`config.mk`:
```
export PLATFORM = ihp-sg13g2
export DESIGN_NAME = multicycle_ctrl
export DESIGN_NICKNAME = d
export VERILOG_FILES = /design/src/rtl/multicycle_pkg.sv /design/src/rtl/multicycle_ctrl_out.sv /design/src/rtl/multicycle_ctrl.sv
export SDC_FILE = /design/constraint.sdc
export NUM_CORES = 1
export LEC_CHECK = 0
export BUFFER_PORTS_ARGS = -buffer_cell sg13g2_buf_2
export CAP_MARGIN = 15
export CORE_AREA = 35 35 98 101
export CTS_CLUSTER_SIZE = 5
export DETAILED_ROUTE_END_ITERATION = 10
export DIE_AREA = 0 0 133 136
export GPL_TIMING_DRIVEN = 0
export SKIP_CTS_REPAIR_TIMING = 1
export SLEW_MARGIN = 25
export SYNTH_ARGS = -nofsm -noshare
export SYNTH_HDL_FRONTEND = slang
export SYNTH_SLANG_ARGS = --single-unit
```
`constraint.sdc`:
```
create_clock -name i_clk -period 1.4 [get_ports i_clk]
set_clock_uncertainty 0.2 [all_clocks]
set_input_delay 0.42 -clock i_clk [delete_from_list [all_inputs] [get_ports i_clk]]
set_output_delay 0.42 -clock i_clk [all_outputs]
set_load 0.03 [all_outputs]
```
`src/rtl/multicycle_pkg.sv`:
```
// Shared encodings for the multi-cycle MIPS main control FSM: state codes,
// opcodes and datapath mux/ALU select codes.
package multicycle_pkg;

   localparam int unsigned STATE_BITS = 4;
   localparam int unsigned OPC_BITS   = 6;

   typedef enum logic [STATE_BITS-1:0] {
      FETCH     = 4'd0,
      DECODE    = 4'd1,
      MEM_ADDR  = 4'd2,
      MEM_READ  = 4'd3,
      MEM_WB    = 4'd4,
      MEM_WRITE = 4'd5,
      EXECUTE   = 4'd6,
      R_WB      = 4'd7,
      BRANCH    = 4'd8,
      JUMP      = 4'd9,
      ADDI_EX   = 4'd10,
      ADDI_WB   = 4'd11
   } state_e;

   localparam logic [OPC_BITS-1:0] OP_RTYPE = 6'b000000;
   localparam logic [OPC_BITS-1:0] OP_LW    = 6'b100011;
   localparam logic [OPC_BITS-1:0] OP_SW    = 6'b101011;
   localparam logic [OPC_BITS-1:0] OP_BEQ   = 6'b000100;
   localparam logic [OPC_BITS-1:0] OP_J     = 6'b000010;
   localparam logic [OPC_BITS-1:0] OP_ADDI  = 6'b001000;

   localparam logic [1:0] ALU_ADD   = 2'b00;
   localparam logic [1:0] ALU_SUB   = 2'b01;
   localparam logic [1:0] ALU_FUNCT = 2'b10;

   localparam logic [1:0] SRCB_B       = 2'b00;
   localparam logic [1:0] SRCB_FOUR    = 2'b01;
   localparam logic [1:0] SRCB_IMM     = 2'b10;
   localparam logic [1:0] SRCB_IMM_SH2 = 2'b11;

   localparam logic [1:0] PCSRC_ALU    = 2'b00;
   localparam logic [1:0] PCSRC_ALUOUT = 2'b01;
   localparam logic [1:0] PCSRC_JUMP   = 2'b10;

   function automatic logic op_supported(input logic [OPC_BITS-1:0] op);
      return (op == OP_RTYPE) || (op == OP_LW) || (op == OP_SW) ||
             (op == OP_BEQ) || (op == OP_J) || (op == OP_ADDI);
   endfunction

endpackage

```
`src/rtl/multicycle_ctrl_out.sv`:
```
// Combinational state-to-control decoder. Every datapath strobe and select
// is a pure function of the current state; unlisted fields stay 0.
module multicycle_ctrl_out
   import multicycle_pkg::*;
(
   input  logic [STATE_BITS-1:0] i_state,
   output logic                  o_pc_write,
   output logic                  o_pc_write_cond,
   output logic                  o_iord,
   output logic                  o_mem_read,
   output logic                  o_mem_write,
   output logic                  o_ir_write,
   output logic                  o_mem_to_reg,
   output logic                  o_reg_dst,
   output logic                  o_reg_write,
   output logic                  o_alu_src_a,
   output logic [1:0]            o_alu_src_b,
   output logic [1:0]            o_alu_op,
   output logic [1:0]            o_pc_source
);

   always_comb begin
      o_pc_write      = 1'b0;
      o_pc_write_cond = 1'b0;
      o_iord          = 1'b0;
      o_mem_read      = 1'b0;
      o_mem_write     = 1'b0;
      o_ir_write      = 1'b0;
      o_mem_to_reg    = 1'b0;
      o_reg_dst       = 1'b0;
      o_reg_write     = 1'b0;
      o_alu_src_a     = 1'b0;
      o_alu_src_b     = SRCB_B;
      o_alu_op        = ALU_ADD;
      o_pc_source     = PCSRC_ALU;

      case (i_state)
         FETCH: begin
            o_mem_read  = 1'b1;
            o_ir_write  = 1'b1;
            o_pc_write  = 1'b1;
            o_alu_src_b = SRCB_FOUR;
         end
         // Speculative branch target lands in ALUOut for BRANCH to use.
         DECODE: begin
            o_alu_src_b = SRCB_IMM_SH2;
         end
         MEM_ADDR: begin
            o_alu_src_a = 1'b1;
            o_alu_src_b = SRCB_IMM;
         end
         MEM_READ: begin
            o_mem_read = 1'b1;
            o_iord     = 1'b1;
         end
         MEM_WB: begin
            o_reg_write  = 1'b1;
            o_mem_to_reg = 1'b1;
         end
         MEM_WRITE: begin
            o_mem_write = 1'b1;
            o_iord      = 1'b1;
         end
         EXECUTE: begin
            o_alu_src_a = 1'b1;
            o_alu_op    = ALU_FUNCT;
         end
         R_WB: begin
            o_reg_write = 1'b1;
            o_reg_dst   = 1'b1;
         end
         BRANCH: begin
            o_alu_src_a     = 1'b1;
            o_alu_op        = ALU_SUB;
            o_pc_write_cond = 1'b1;
            o_pc_source     = PCSRC_ALUOUT;
         end
         JUMP: begin
            o_pc_write  = 1'b1;
            o_pc_source = PCSRC_JUMP;
         end
         ADDI_EX: begin
            o_alu_src_a = 1'b1;
            o_alu_src_b = SRCB_IMM;
         end
         ADDI_WB: begin
            o_reg_write = 1'b1;
         end
         default: ;
      endcase
   end

endmodule

```
`src/rtl/multicycle_ctrl.sv`:
```
// Main control FSM of the multi-cycle MIPS CPU: state register, opcode-driven
// next-state logic and the illegal-opcode flag; outputs come from the decoder.
module multicycle_ctrl
   import multicycle_pkg::*;
#(
   parameter int unsigned STATE_W = 4,
   parameter int unsigned OP_W    = 6
) (
   input  logic               i_clk,
   input  logic               i_reset,
   input  logic [OP_W-1:0]    i_opcode,
   output logic               o_pc_write,
   output logic               o_pc_write_cond,
   output logic               o_iord,
   output logic               o_mem_read,
   output logic               o_mem_write,
   output logic               o_ir_write,
   output logic               o_mem_to_reg,
   output logic               o_reg_dst,
   output logic               o_reg_write,
   output logic               o_alu_src_a,
   output logic [1:0]         o_alu_src_b,
   output logic [1:0]         o_alu_op,
   output logic [1:0]         o_pc_source,
   output logic               o_illegal,
   output logic [STATE_W-1:0] o_state
);

   state_e state_q, state_d;

   always_comb begin
      state_d = FETCH;
      case (state_q)
         FETCH:    state_d = DECODE;
         DECODE: begin
            if (i_opcode == OP_LW || i_opcode == OP_SW) state_d = MEM_ADDR;
            else if (i_opcode == OP_RTYPE)              state_d = EXECUTE;
            else if (i_opcode == OP_BEQ)                state_d = BRANCH;
            else if (i_opcode == OP_J)                  state_d = JUMP;
            else if (i_opcode == OP_ADDI)               state_d = ADDI_EX;
            else                                        state_d = FETCH;
         end
         // IR cannot change here, so a non-memory opcode only appears on a
         // corrupted IR; abandon the instruction rather than guess.
         MEM_ADDR: begin
            if (i_opcode == OP_LW)      state_d = MEM_READ;
            else if (i_opcode == OP_SW) state_d = MEM_WRITE;
            else                        state_d = FETCH;
         end
         MEM_READ: state_d = MEM_WB;
         EXECUTE:  state_d = R_WB;
         ADDI_EX:  state_d = ADDI_WB;
         default:  state_d = FETCH;
      endcase
   end

   always_ff @(posedge i_clk or posedge i_reset) begin
      if (i_reset) state_q <= FETCH;
      else         state_q <= state_d;
   end

   assign o_state   = STATE_W'(state_q);
   assign o_illegal = (state_q == DECODE) && !op_supported(i_opcode);

   multicycle_ctrl_out u_out (
      .i_state         (state_q),
      .o_pc_write      (o_pc_write),
      .o_pc_write_cond (o_pc_write_cond),
      .o_iord          (o_iord),
      .o_mem_read      (o_mem_read),
      .o_mem_write     (o_mem_write),
      .o_ir_write      (o_ir_write),
      .o_mem_to_reg    (o_mem_to_reg),
      .o_reg_dst       (o_reg_dst),
      .o_reg_write     (o_reg_write),
      .o_alu_src_a     (o_alu_src_a),
      .o_alu_src_b     (o_alu_src_b),
      .o_alu_op        (o_alu_op),
      .o_pc_source     (o_pc_source)
   );

endmodule

```
`ihp-sg13g2_excerpts/config.mk`:
```
# Excerpt of ihp-sg13g2/config.mk
# A value set with ?= is a default, which the design's own settings replace.
export DONT_USE_CELLS += \
sg13g2_lgcp_1 \
sg13g2_sighold \
sg13g2_slgcp_1 \
sg13g2_dfrbp_2
export IO_PLACER_V ?= Metal2
export IO_PLACER_H ?= Metal3
export MIN_ROUTING_LAYER    ?= Metal2
export MAX_ROUTING_LAYER    ?= Metal5
```
`ihp-sg13g2_excerpts/tech.lef`:
```
# Excerpt of ihp-sg13g2/lef/sg13g2_tech.lef
LAYER Metal1
  TYPE ROUTING ;
  DIRECTION HORIZONTAL ;
  PITCH 0.42 ;
  WIDTH 0.16 ;
END Metal1
LAYER Metal2
  TYPE ROUTING ;
  DIRECTION VERTICAL ;
  PITCH 0.48 ;
  WIDTH 0.20 ;
END Metal2
LAYER Metal3
  TYPE ROUTING ;
  DIRECTION HORIZONTAL ;
  PITCH 0.42 ;
  WIDTH 0.20 ;
END Metal3
LAYER Metal4
  TYPE ROUTING ;
  DIRECTION VERTICAL ;
  PITCH 0.48 ;
  WIDTH 0.20 ;
END Metal4
LAYER Metal5
  TYPE ROUTING ;
  DIRECTION HORIZONTAL ;
  PITCH 0.42 ;
  WIDTH 0.20 ;
END Metal5
# Excerpt of ihp-sg13g2/lef/sg13g2_stdcell.lef
SITE CoreSite
  CLASS CORE ;
  SIZE 0.48 BY 3.78 ;
END CoreSite
```
`ihp-sg13g2_excerpts/setRC.tcl`:
```
# Excerpt of ihp-sg13g2/setRC.tcl
# kohm/um and pF/um, for estimates until the routed wires are extracted.
set_layer_rc -layer Metal2 -resistance 2.53519E-03 -capacitance 1.69121E-04
set_layer_rc -layer Metal3 -resistance 1.54329E-03 -capacitance 1.82832E-04
set_layer_rc -layer Metal4 -resistance 6.31424E-04 -capacitance 1.66454E-04
set_layer_rc -layer Metal5 -resistance 6.84051E-04 -capacitance 8.57431E-05
set_wire_rc -signal -resistance 2.07259E-03 -capacitance 1.73072E-04
set_wire_rc -clock -resistance 2.48603E-03 -capacitance 1.44812E-04
```
`ihp-sg13g2_excerpts/cells.lib`:
```
/* An excerpt, not the whole library; the values are those that the flow read. It holds, for a
   selection of cell families, the type with the most instances after synthesis (run 1). Some cells
   of the worst setup path after synthesis (run 1) are included. Some of that path's arcs have their
   delay table, in full. Other cells, attributes and tables are omitted. */
/* ihp-sg13g2/lib/sg13g2_stdcell_typ_1p20V_25C.lib */
library (sg13g2_stdcell_typ_1p20V_25C) {
  delay_model : table_lookup;
  capacitive_load_unit (1,pf);
  leakage_power_unit : "1pW";
  time_unit : "1ns";
  voltage_unit : "1V";
  nom_temperature : 25;
  nom_voltage : 1.2;
  operating_conditions (sg13g2_stdcell_typ_1p20V_25C) {
    process : 1;
    temperature : 25;
    voltage : 1.2;
  }
  lu_table_template (TIMING_DELAY_7x7ds1) {
    variable_1 : input_net_transition;
    variable_2 : total_output_net_capacitance;
  }
  cell (sg13g2_a21oi_1) {
    area : 9.072;
    cell_leakage_power : 114.477;
    pin (Y) {
      direction : "output";
      function : "!((A1*A2)+B1)";
      max_capacitance : 0.3;
    }
    pin (A1) {
      direction : "input";
      capacitance : 0.00301392;
    }
    pin (A2) {
      direction : "input";
      capacitance : 0.00304949;
    }
    pin (B1) {
      direction : "input";
      capacitance : 0.00287829;
    }
  }
  cell (sg13g2_buf_1) {
    area : 7.2576;
    pin (X) {
      direction : "output";
      function : "A";
      max_capacitance : 0.3;
      timing () {
        related_pin : "A";
        timing_sense : positive_unate;
        timing_type : combinational;
        cell_rise (TIMING_DELAY_7x7ds1) {
          index_1 ("0.0186, 0.0966, 0.174, 0.3294, 0.6408, 1.263, 2.5074");
          index_2 ("0.001, 0.0234, 0.039, 0.0648, 0.108, 0.18, 0.3");
          values ( \
            "0.0497009, 0.115315, 0.158891, 0.230819, 0.350969, 0.551218, 0.884669", \
            "0.0829743, 0.149228, 0.192875, 0.26469, 0.385024, 0.585176, 0.91895", \
            "0.103788, 0.170779, 0.214343, 0.286279, 0.406452, 0.606907, 0.940268", \
            "0.132908, 0.202704, 0.246186, 0.317797, 0.437829, 0.63809, 0.971759", \
            "0.172056, 0.249008, 0.292117, 0.363637, 0.483223, 0.683356, 1.01661", \
            "0.224761, 0.315172, 0.358203, 0.429152, 0.5489, 0.747993, 1.08054", \
            "0.295565, 0.406667, 0.45348, 0.525325, 0.64542, 0.845755, 1.1786" \
          );
        }
      }
    }
    pin (A) {
      direction : "input";
      capacitance : 0.00226339;
    }
  }
  cell (sg13g2_dfrbpq_1) {
    area : 48.9888;
    cell_leakage_power : 510.516;
    pin (Q) {
      direction : "output";
      function : "IQ";
      max_capacitance : 0.3;
    }
    pin (CLK) {
      direction : "input";
      capacitance : 0.00276968;
    }
    pin (D) {
      direction : "input";
      capacitance : 0.00141962;
    }
    pin (RESET_B) {
      direction : "input";
      capacitance : 0.00508666;
    }
    ff (IQ,IQN) {
      clear : "RESET_B'";
      clocked_on : "CLK";
      next_state : "D";
    }
  }
  cell (sg13g2_nand2_1) {
    area : 7.2576;
    cell_leakage_power : 81.2456;
    pin (Y) {
      direction : "output";
      function : "!(A*B)";
      max_capacitance : 0.3;
    }
    pin (A) {
      direction : "input";
      capacitance : 0.00288593;
    }
    pin (B) {
      direction : "input";
      capacitance : 0.00297812;
    }
  }
  cell (sg13g2_nand2b_1) {
    area : 9.072;
    pin (Y) {
      direction : "output";
      function : "!(!A_N*B)";
      max_capacitance : 0.3;
      timing () {
        related_pin : "A_N";
        timing_sense : positive_unate;
        timing_type : combinational;
        cell_fall (TIMING_DELAY_7x7ds1) {
          index_1 ("0.0186, 0.0966, 0.174, 0.3294, 0.6408, 1.263, 2.5074");
          index_2 ("0.001, 0.0234, 0.039, 0.0648, 0.108, 0.18, 0.3");
          values ( \
            "0.0626503, 0.158686, 0.222765, 0.32854, 0.505194, 0.799829, 1.29049", \
            "0.0948581, 0.191487, 0.25572, 0.361616, 0.538731, 0.83314, 1.32399", \
            "0.11484, 0.211766, 0.276001, 0.381948, 0.558875, 0.853438, 1.34449", \
            "0.142651, 0.240671, 0.305152, 0.411212, 0.588038, 0.882696, 1.37386", \
            "0.179495, 0.280579, 0.34457, 0.450354, 0.627321, 0.922105, 1.41301", \
            "0.224471, 0.333789, 0.397423, 0.502937, 0.67897, 0.973889, 1.46451", \
            "0.27708, 0.403655, 0.467955, 0.573956, 0.750569, 1.04411, 1.53455" \
          );
        }
      }
    }
    pin (A_N) {
      direction : "input";
      capacitance : 0.00224218;
    }
    pin (B) {
      direction : "input";
      capacitance : 0.00302537;
    }
  }
  cell (sg13g2_nor2_1) {
    area : 7.2576;
    cell_leakage_power : 82.9235;
    pin (Y) {
      direction : "output";
      function : "!(A+B)";
      max_capacitance : 0.3;
    }
    pin (A) {
      direction : "input";
      capacitance : 0.00304068;
    }
    pin (B) {
      direction : "input";
      capacitance : 0.00291906;
    }
  }
  cell (sg13g2_nor3_1) {
    area : 9.072;
    pin (Y) {
      direction : "output";
      function : "!(A+B+C)";
      max_capacitance : 0.3;
      timing () {
        related_pin : "C";
        timing_sense : negative_unate;
        timing_type : combinational;
        cell_rise (TIMING_DELAY_7x7ds1) {
          index_1 ("0.0186, 0.0966, 0.174, 0.3294, 0.6408, 1.263, 2.5074");
          index_2 ("0.001, 0.0234, 0.039, 0.0648, 0.108, 0.18, 0.3");
          values ( \
            "0.05497, 0.255903, 0.392517, 0.618077, 0.995398, 1.62475, 2.67217", \
            "0.079928, 0.28532, 0.42247, 0.648649, 1.02742, 1.6559, 2.70405", \
            "0.0963977, 0.315647, 0.452484, 0.678887, 1.0568, 1.68655, 2.73439", \
            "0.11943, 0.375461, 0.516709, 0.74326, 1.12112, 1.75048, 2.79877", \
            "0.152682, 0.473243, 0.633798, 0.873176, 1.25466, 1.88333, 2.93113", \
            "0.200094, 0.611651, 0.809913, 1.09075, 1.50509, 2.14683, 3.19143", \
            "0.268871, 0.802406, 1.05985, 1.41127, 1.91209, 2.6306, 3.7215" \
          );
        }
      }
    }
    pin (A) {
      direction : "input";
      capacitance : 0.00301098;
    }
    pin (B) {
      direction : "input";
      capacitance : 0.00302226;
    }
    pin (C) {
      direction : "input";
      capacitance : 0.00289876;
    }
  }
  cell (sg13g2_o21ai_1) {
    area : 9.072;
    cell_leakage_power : 126.64;
    pin (Y) {
      direction : "output";
      function : "!((A1+A2)*B1)";
      max_capacitance : 0.3;
    }
    pin (A1) {
      direction : "input";
      capacitance : 0.00337155;
    }
    pin (A2) {
      direction : "input";
      capacitance : 0.0033406;
    }
    pin (B1) {
      direction : "input";
      capacitance : 0.00320963;
    }
  }
}
```
The excerpt's cells in the synthesized netlist (run 1)
Cells by type: nor2_1 (number 7, area 50.8 um2); o21ai_1 (number 6, area 54.4 um2); dfrbpq_1 (number 4, area 196.0 um2); nand2_1 (number 4, area 29.0 um2); a21oi_1 (number 3, area 27.2 um2); nor3_1 (number 3, area 27.2 um2); buf_1 (number 2, area 14.5 um2); nand2b_1 (number 1, area 9.1 um2); other types (23) (number 37, area 491.7 um2); all cells (number 67, area 899.9 um2).

Cell delays on the worst setup path before layout (run 1)
No wires, ideal clock.

Path type: register to output. Clock arrival at the launching flip-flop: 0.0000 ns.

Arc by arc: dfrbpq_1 (pins CLK to Q, transitions rise to fall, input slew 0.0000 ns, output load 0.0468 pF, arc delay 0.2519 ns, arrival at the output 0.2519 ns); buf_16 (pins A to X, transitions fall to fall, input slew 0.1482 ns, output load 0.0409 pF, arc delay 0.1239 ns, arrival at the output 0.3758 ns); nand2b_1 (pins A_N to Y, transitions fall to fall, input slew 0.0286 ns, output load 0.0144 pF, arc delay 0.1242 ns, arrival at the output 0.5000 ns); nor3_1 (pins C to Y, transitions fall to rise, input slew 0.0958 ns, output load 0.0346 pF, arc delay 0.3834 ns, arrival at the output 0.8834 ns); buf_1 (pins A to X, transitions rise to rise, input slew 0.4627 ns, output load 0.0300 pF, arc delay 0.2408 ns, arrival at the output 1.1242 ns).

Data arrival time: 1.1242 ns. Data required time: 0.7800 ns. Setup slack: -0.3442 ns.

==> results.md, run 1 <==
## Critical path
• biggest fanout along the worst timing path: 2
• cells along the critical path: buf_16, nor2b_2, nand3_1, nor2_1, nor3_2, buf_8
• data arrival time at the worst-slack endpoint: 920 ps
• required time of the critical path: 780 ps
• critical path endpoint category: primary output
• biggest cell delay along the critical path: 100 ps
• CP max stage cell: sg13g2_nor2b_2
• critical path class: input port to primary output
• category of the worst setup path launch point: input port

## Synth
• most used flip-flop cell after synthesis: sg13g2_dfrbpq_1
• library cell with the largest summed area after synthesis: sg13g2_dfrbpq_1
• synthesized instance count: 67
• sequential share of the synthesized area: 21.78%
• dominant cells by area after synthesis: sg13g2_dfrbpq_1 (22%), sg13g2_o21ai_1 (6.0%), sg13g2_nor2_1 (5.6%), sg13g2_nor3_2 (5.4%), sg13g2_buf_8 (5.2%)
• post-synthesis instance area: 899.9 µm²
• synthesized area per cell: 13.43 µm²
• count of different cell masters after synthesis: 31
• YS warnings: 1
• area share of the largest cell type after synthesis: 21.78%
• number of storage elements in the synthesis netlist: 4
• number of nets in the synthesized netlist: 75

## Finish
• final layout net count: 129
• antenna cells: 0
• post-layout utilization of the core: 44.18%
• area occupied by multi-input gates: 609.6 µm²
• number of flip-flops under the largest register name: 4
• register area: 203.2 µm²
• fraction of final layout cells sized beyond drive strength 1: 54.62%
• total of fill cells in the finished design: 242
• growth of design area from synthesis to finish: 86.69%
• post-layout instance area: 0.001680 mm²

## Route
• DRC errors left: 0
• wirelength, routed: 3282 µm
• vias after detailed routing: 650
• Vias/cell: 5.462
• initial drt markers: 26
• drt first pass iters: 4
• average detailed-routed wire length per instance: 27.58 µm
• number of nets with antenna violations after detailed routing: 0

## Clocking
• clock slew seen by the registers of the worst setup and hold paths: 30 ps
• Max H-tree Level: 1
• number of clock buffers inserted by TritonCTS: 3
• root buffer cell: sg13g2_buf_2
• CTS tree: built
• clock net sink count: 4
• Max Buffers Root-to-Sink: 2
• latest clock arrival within the worst-skew pair: 140 ps

## Timing
• max-slew violation total from the final report: 0
• pins over their fanout limit: 0
• clock period minus final worst setup slack: 1539 ps
• post-layout worst setup margin: -139.4 ps
• WHS: 255.7 ps
• Slew Limit Headroom: 94.65%
• RSZ-0062 raised after global routing: true
• Setup TNS Final: -1551 ps
• hold violation total from the final report: 0
• share of the clock period used by the worst path: 110.0%
• actual transition at the worst max-transition pin: 134.2 ps
• Setup Viol. Count Final: 16
• Achievable Freq: 0.6496 GHz

## Pwr
• Leakage: 151.9 nW
• largest voltage drop on the vdd net: 0.007426 V
• Power Dens Cells: 499.7 mW/mm²
• Final Power: 0.0008396 W

## Die
• overall die width: 133 µm
• TAP cells: 0
• die height: 136 µm
• Placement Rows: 16
• Total Die Area: 0.01809 mm²
• starting utilization of the core area: 23.66%
• IO Count: 29
• placeable core region: 0.003803 mm²

## GRT
• overall overflow remaining after global route: 0
• number of global-route vias before repair: 608
• pin count of the biggest net entering global routing: 9
• initial antenna violation count: 0
• aggregate global-route resource usage: 2.031%
• first-pass GRT wire length: 3909 µm

## Run status
• run status: finished with violations
• failing checks: negative setup slack

## Place
• count of input and output buffers: 28
• total placed instance area: 0.001212 mm²
• estimated wirelength of the detail-placed design: 2389 µm
• gpl congestion: 0.5189

## Run
• maximum capacitance violations: 0

## Min path
• type of the most critical hold path: flip-flop to flip-flop

==> cell families (layout without fill, tap and decap cells) <==
family                 Yosys count  count (layout)  share of synthesized area [%]
AND/OR/NAND/NOR                 39              39                          43.95
buffers and inverters            8              60                          14.32
flip-flops                       4               4                          21.78
XOR/XNOR                         3               3                          4.839
AO/OA/AOI/OAI                   12              12                          13.10
multiplexers                     1               1                          2.016
==> per-layer routing <==
layer / wire length [µm] / global-route usage, % / part of all wire [%]
Metal4: 37 / 0 / 1.1
Metal3: 1642 / 3.830 / 50
Metal2: 1601 / 4.336 / 49
Metal5: 0 / 0 / 0
==> final timing paths <==
path / startpoint / end / slack, ps / depth (start not counted)
setup / recovery: i_opcode[5] / o_illegal / -140 / 6
hold / removal: o_state[3] / o_state[2] / 260 / 3
setup reg to reg: o_state[3] / o_state[2] / 290 / 7
hold reg to reg: o_state[3] / o_state[2] / 260 / 3
max in group asynchronous: i_reset / o_state[2] / 620 / 2
min in group asynchronous: i_reset / o_state[3] / 350 / 2
==> metrics by stage <==
step	std cells	setup WS, ps
3_3_place_gp	95	-185.2
4_1_cts	102	-363.2
2_1_floorplan	67	-138.9
3_5_place_dp	99	-205.1
5_1_grt	119	-185.9
6_report	119	-139.4
==> layout by cell type (no fill, tap or decap), drive strengths merged, types with 3 or more instances in the layout <==
| cell type | count |
|---|---|
| a21oi | 3 |
| buf | 57 |
| dfrbpq | 4 |
| inv | 3 |
| nand2 | 5 |
| nor2 | 8 |
| nor2b | 4 |
| nor3 | 6 |
| nor4 | 3 |
| o21ai | 6 |
| or2 | 3 |
| or3 | 3 |
==> worst max-delay path: cells and delay by family <==
kind | cells | cell delay, ps
buffers and inverters | 2 | 140
and+or+nand+nor | 4 | 360
==> final cells by class <==
class,instances,share of cell area (%)
repair buffers,50,44.82
multi-input cells,55,36.29
clock buffers,3,1.620
plain buffers,4,3.888
flip-flops and latches,4,12.10
inverters,3,1.296
==> power breakdown <==
group	switching, W	total, W	internal, W
Sequential	0.0000120	0.000196	0.000184
Clock	0.0000311	0.0000731	0.0000418
Combinational	0.000283	0.000571	0.000288
==> synth_stat cells (2+ instances only) <==
cell,count
sg13g2_buf_8,2
sg13g2_a21oi_1,3
sg13g2_nor3_2,3
sg13g2_nor3_1,3
sg13g2_o21ai_1,6
sg13g2_nor2b_1,2
sg13g2_buf_1,2
sg13g2_nand3_1,2
sg13g2_or3_1,2
sg13g2_nor2b_2,2
sg13g2_nor2_1,7
sg13g2_inv_1,2
sg13g2_or2_1,3
sg13g2_nand2_1,4
sg13g2_dfrbpq_1,4
sg13g2_xnor2_1,2
sg13g2_a21o_1,2
sg13g2_nor4_1,3
Note: power is estimated with default switching activity, not from simulation.
==> run 2: changes to the inputs <==
- PLACE_DENSITY: not set -> 0.42
==> run 2 against run 1 <==
Against the previous run:
- the run still ends with negative setup slack unresolved
- first-iteration DRC count fell by 58%
- worst setup slack improved by 21 ps
- maximum frequency rose by 1.4%
- sequential power barely moved
- hold slack got worse by 59 ps
==> results.md, run 2 (same netlist as run 1, synthesis figures left out) <==
## Run status
• run status: finished with violations
• failing checks: negative setup slack

## Route
• initial drt markers: 11, -58%
• number of nets with antenna violations after detailed routing: 0, unchanged
• average detailed-routed wire length per instance: 25.96 µm, -5.9%
• DRC errors left: 0, unchanged
• Vias/cell: 4.921, -9.9%
• wirelength, routed: 3271 µm, -0.34%
• drt first pass iters: 4, unchanged
• vias after detailed routing: 620, -4.6%

## Place
• estimated wirelength of the detail-placed design: 2516 µm, +5.3%
• gpl congestion: 0.4844, -6.6%
• count of input and output buffers: 28, unchanged
• total placed instance area: 0.001212 mm², unchanged

## Clocking
• number of clock buffers inserted by TritonCTS: 3, unchanged
• root buffer cell: sg13g2_buf_2
• clock net sink count: 4, unchanged
• Max Buffers Root-to-Sink: 2, unchanged
• Max H-tree Level: 1, unchanged
• CTS tree: built
• latest clock arrival within the worst-skew pair: 130 ps, about the same
• clock slew seen by the registers of the worst setup and hold paths: 30 ps, about the same

## Critical path
• data arrival time at the worst-slack endpoint: 900 ps, -20 ps
• critical path endpoint category: primary output
• cell type group with the largest total delay on the critical path: simple AND/OR/NAND/NOR gates
• required time of the critical path: 780 ps, about the same
• biggest cell delay along the critical path: 210 ps, +110 ps
• Reg2Reg Capture Point: o_state[2]
• startpoint of the most critical register-to-register path: o_state[2]
• R2R cell count: 5, -2
• internal reg-to-reg setup slack: 310 ps, +20 ps
• category of the worst setup path launch point: input port
• CP max stage cell: sg13g2_or3_2
• biggest fanout along the worst timing path: 4, +2
• critical path capture point: o_illegal
• sum of buffers and inverters on the critical path: 2, unchanged
• critical path class: input port to primary output
• cells along the critical path: buf_16, or3_2, a21oi_2, nor3_2, buf_8
• worst setup path start: i_opcode[5]
• number of gates on the worst path with buffers counted: 5, -1

## Die
• starting utilization of the core area: 23.66%, unchanged
• Total Die Area: 0.01809 mm², unchanged
• placeable core region: 0.003803 mm², unchanged
• TAP cells: 0, unchanged
• IO Count: 29, unchanged
• die height: 136 µm, unchanged
• overall die width: 133 µm, unchanged
• Placement Rows: 16, unchanged

## GRT
• first-pass GRT wire length: 4226 µm, +8.1%
• aggregate global-route resource usage: 2.159%, +0.13 points
• number of global-route vias before repair: 603, -0.82%
• initial antenna violation count: 0, unchanged
• pin count of the biggest net entering global routing: 9, unchanged
• overall overflow remaining after global route: 0, unchanged

## Run
• maximum capacitance violations: 0, unchanged

## Finish
• highest-count cells in the layout ignoring fill and taps: sg13g2_buf_1 (24), sg13g2_buf_2 (17), sg13g2_buf_8 (16)
• area occupied by multi-input gates: 635.0 µm², +4.2%
• commonest non-fill, non-tap cell in the layout: sg13g2_buf_1
• post-layout instance area: 0.001791 mm², +6.6%
• register area: 203.2 µm², unchanged
• antenna cells: 0, unchanged
• final layout net count: 136, +5.4%
• number of flip-flops under the largest register name: 4, unchanged
• fraction of final layout cells sized beyond drive strength 1: 53.97%, -0.65 points
• growth of design area from synthesis to finish: 98.99%
• total of fill cells in the finished design: 240, -0.83%

## Timing
• actual transition at the worst max-transition pin: 145.0 ps, +10.81 ps
• post-layout worst setup margin: -118.3 ps, +21.09 ps
• share of the clock period used by the worst path: 108.5%, -1.5 points
• clock period minus final worst setup slack: 1518 ps, -21.09 ps
• Slew Limit Headroom: 94.22%, -0.43 points
• RSZ-0062 raised after global routing: true
• max-slew violation total from the final report: 0, unchanged
• hold violation total from the final report: 0, unchanged
• Achievable Freq: 0.6586 GHz, +1.4%
• Setup Viol. Count Final: 15, -1
• WHS: 196.5 ps, -59.24 ps
• pins over their fanout limit: 0, unchanged

## Pwr
• Power Dens Cells: 481.7 mW/mm², -3.6%
• Leakage: 144.9 nW, -4.6%
• largest voltage drop on the vdd net: 0.007461 V, +0.47%

## Min path
• type of the most critical hold path: flip-flop to flip-flop

[run 2: cell types whose count changed in the layout (fill, tap and decap cells not counted), moves of 2 or more]
cell            delta
sg13g2_buf_2       -7
sg13g2_buf_1      +10
sg13g2_nand2_2     +2
sg13g2_nand2_1     -2
sg13g2_nor2_1      -2
sg13g2_buf_4       +2
sg13g2_buf_8       +2
sg13g2_nor2_2      +2
[run 2: worst min path at each step]
stage,endpoint,cells past startpoint,start,slack (ps)
finish,o_state[2],2,o_state[3],200
global route,o_state[2],2,o_state[3],220
CTS,o_state[1],4,o_state[1],300
detailed placement,o_state[1],4,o_state[1],290
global placement,o_state[2],2,o_state[3],170
floorplan,o_state[2],2,o_state[3],210
[run 2: final cells by class]
| class | count | share of cell area (%) |
|---|---|---|
| clock buffers | 3 | 1.520 |
| flip-flops and latches | 4 | 11.35 |
| plain buffers | 3 | 2.330 |
| inverters | 3 | 1.216 |
| multi-input cells | 55 | 35.46 |
| repair buffers | 58 | 48.13 |
[run 2: report_power, final]
group / internal, W / switching, W
logic: 0.000305 / 0.000292
registers: 0.000184 / 0.0000123
clock network: 0.0000417 / 0.0000272
[run 2: metal layers]
layer	GRT usage, %	vias to the layer above	wire length (µm)	share of wire, %
Metal1	-	351	-	-
Metal2	5.274	265	1920	59
Metal3	3.557	4	1336	41
Metal4	0	0	13	0.40
Metal5	0	-	0	0
[run 2: per-stage QoR]
stage	setup slack (ps)	cells	power [W]	util, %	TNS, ps
6_report	-118.3	126	0.0008627	47.09	-898.1
5_1_grt	-156.1	126	0.0009089	47.09	-1719
4_1_cts	-343.8	102	0.0006836	32.59	-4245
3_5_place_dp	-207.2	99	0.0006132	31.87	-1707
3_3_place_gp	-199.3	95	0.0006068	31.11	-216.6
2_1_floorplan	-138.9	67	0.0004642	-	-487.4
[run 2: worst register-to-register path, stage delays in order, from the launching register on]
cell             delay, ps
sg13g2_dfrbpq_2        210
sg13g2_buf_16           90
sg13g2_buf_1            80
sg13g2_nor4_1          170
sg13g2_a22oi_1         110
sg13g2_o21ai_1         100
==> run 3: changes to the inputs <==
- PLACE_DENSITY: 0.42 -> 0.44
- clock period: 1.4 -> 1.3 ns (I/O delays scaled with it)
==> run 3 against run 2 <==
Against the previous run:
- the run still ends with negative setup slack unresolved
- critical endpoint is now o_pc_write
- critical path depth is 1 higher
- sequential power rose by 7%
- non-clock buffer count grew 1
- register-to-register slack got worse by 150 ps
- via count increased by 2.7%
- worst setup slack got worse by 79 ps
- critical path type is now flip-flop to primary output
- final area down 3.6%
- flip-flop and latch count did not move
- wire length is essentially flat
- largest cell class unchanged
- hold slack improved by 13 ps
- die area unchanged
- global-route usage grew 0.077 points
==> results.md, run 3 (same netlist as run 1, synthesis figures left out) <==
## Route
• DRC errors left: 0, unchanged
• drt first pass iters: 3, -1
• Vias/cell: 5.016, +1.9%
• Routed Metal2 length: 1767 µm, -8.0%
• wirelength, routed: 3270 µm, about the same
• vias after detailed routing: 637, +2.7%
• average detailed-routed wire length per instance: 25.75 µm, -0.82%
• number of nets with antenna violations after detailed routing: 0, unchanged
• total length of routed Metal4 wires: 13 µm, unchanged
• initial drt markers: 16, +5
• amount of wire on Metal3 after detailed routing: 1489 µm, +11%

## Die
• IO Count: 29, unchanged
• TAP cells: 0, unchanged
• Total Die Area: 0.01809 mm², unchanged
• placeable core region: 0.003803 mm², unchanged
• starting utilization of the core area: 23.66%, unchanged
• overall die width: 133 µm, unchanged
• Placement Rows: 16, unchanged
• die height: 136 µm, unchanged

## Place
• estimated wirelength of the detail-placed design: 2510 µm, -0.23%
• Worst Setup Slack post-DPL: -287.1 ps, -79.85 ps
• count of input and output buffers: 28, unchanged
• gpl congestion: 0.4941, +2.0%
• Placed Cells incl. Taps: 99, unchanged

## Finish
• area occupied by multi-input gates: 645.9 µm², +1.7%
• growth of design area from synthesis to finish: 91.73%
• antenna cells: 0, unchanged
• fraction of final layout cells sized beyond drive strength 1: 55.91%, +1.9 points
• number of flip-flops under the largest register name: 4, unchanged
• highest-count cells in the layout ignoring fill and taps: sg13g2_buf_1 (23), sg13g2_buf_2 (22), sg13g2_buf_8 (15)
• total of fill cells in the finished design: 257, +7.1%
• number of non-filler instances in the completed layout: 127, +0.79%
• register area: 203.2 µm², unchanged
• commonest non-fill, non-tap cell in the layout: sg13g2_buf_1
• final layout net count: 137, +0.74%

## Critical path
• critical path class: flip-flop to primary output
• cell seen most often among critical-path stages: sg13g2_buf_8
• sum of buffers and inverters on the critical path: 3, +1
• CP max stage cell: sg13g2_dfrbpq_2
• critical path endpoint category: primary output
• biggest cell delay along the critical path: 190 ps, -20 ps
• internal reg-to-reg setup slack: 160 ps, -150 ps
• data arrival time at the worst-slack endpoint: 910 ps, about the same
• cell type group with the largest total delay on the critical path: simple AND/OR/NAND/NOR gates
• biggest fanout along the worst timing path: 8, +4
• cells along the critical path: buf_8, buf_16, nor3_2, and2_2, or2_2, buf_8
• category of the worst setup path launch point: flip-flop
• required time of the critical path: 710 ps, -70 ps

## Pwr
• Power Dens Cells: 530.9 mW/mm², +10%
• Final Power: 0.0009161 W, +6.2%
• Leakage: 144.0 nW, -0.60%
• largest voltage drop on the vdd net: 0.002416 V, -68%

## Run
• maximum capacitance violations: 0, unchanged

## Run status
• failing checks: negative setup slack
• run status: finished with violations

## Timing
• post-layout worst setup margin: -197.1 ps, -78.80 ps
• clock period minus final worst setup slack: 1497 ps
• actual transition at the worst max-transition pin: 175.2 ps, +30.18 ps
• hold violation total from the final report: 0, unchanged
• Slew Limit Headroom: 93.01%, -1.2 points
• Setup Viol. Count Final: 17, +2
• RSZ-0062 raised after global routing: true
• Achievable Freq: 0.6679 GHz
• share of the clock period used by the worst path: 115.2%
• max-slew violation total from the final report: 0, unchanged
• pins over their fanout limit: 0, unchanged
• Setup TNS Final: -1994 ps, -1096 ps

## Clocking
• latest clock arrival within the worst-skew pair: 130 ps, about the same
• clock slew seen by the registers of the worst setup and hold paths: 30 ps, about the same
• Max H-tree Level: 1, unchanged
• clock net sink count: 4, unchanged
• number of clock buffers inserted by TritonCTS: 3, unchanged
• CTS tree: built
• Max Buffers Root-to-Sink: 2, unchanged
• root buffer cell: sg13g2_buf_2

## GRT
• overall overflow remaining after global route: 0, unchanged
• aggregate global-route resource usage: 2.236%, +0.077 points
• initial antenna violation count: 0, unchanged
• number of global-route vias before repair: 578, -4.1%
• pin count of the biggest net entering global routing: 9, unchanged
• first-pass GRT wire length: 4240 µm, +0.33%

## Min path
• type of the most critical hold path: flip-flop to flip-flop

run 3: layout make-up:
class	count	area share, %
sequential	4	11.78
inverter	3	1.262
buffer	3	2.419
timing repair buffer	59	45.53
clock buffer	3	1.577
multi-input combinational	55	37.43
run 3: stage by stage:
| step | cell area [µm²] | util, % | hold WS (ps) |
|---|---|---|---|
| after CTS | 1246 | 32.78 | 299.0 |
| after global placement | 1190 | 31.30 | 183.2 |
| after global routing | 1725 | 45.37 | 230.7 |
| final | 1725 | 45.37 | 209.5 |
| after floorplan | 936.2 | - | 215.2 |
| after detailed placement | 1219 | 32.06 | 287.8 |
run 3: routing by layer:
metal,global-route usage (%),part of all wire (%),vias to the layer above
Metal1,-,-,351
Metal2,5.401,54,282
Metal3,3.733,46,4
Metal4,0,0.40,0
Metal5,0,0,-
run 3: worst paths after layout:
kind	start	to	cells past startpoint
max in group asynchronous	i_reset	o_state[2]	2
worst max register to register	o_state[0]	o_state[2]	6
min in group asynchronous	i_reset	o_state[0]	2
worst min-delay path	o_state[3]	o_state[2]	2
worst max-delay path	o_state[1]	o_pc_write	6
worst min register to register	o_state[3]	o_state[2]	2
run 3: where the power goes:
group	total, W	internal [W]	switching (W)
Clock	0.0000745	0.0000449	0.0000294
Sequential	0.000210	0.000198	0.0000121
Combinational	0.000632	0.000316	0.000316
run 3: worst min-delay path, stage by stage, from the launching register on:
cell and delay (ps):
sg13g2_dfrbpq_2 220, sg13g2_buf_16 90, sg13g2_o21ai_1 60
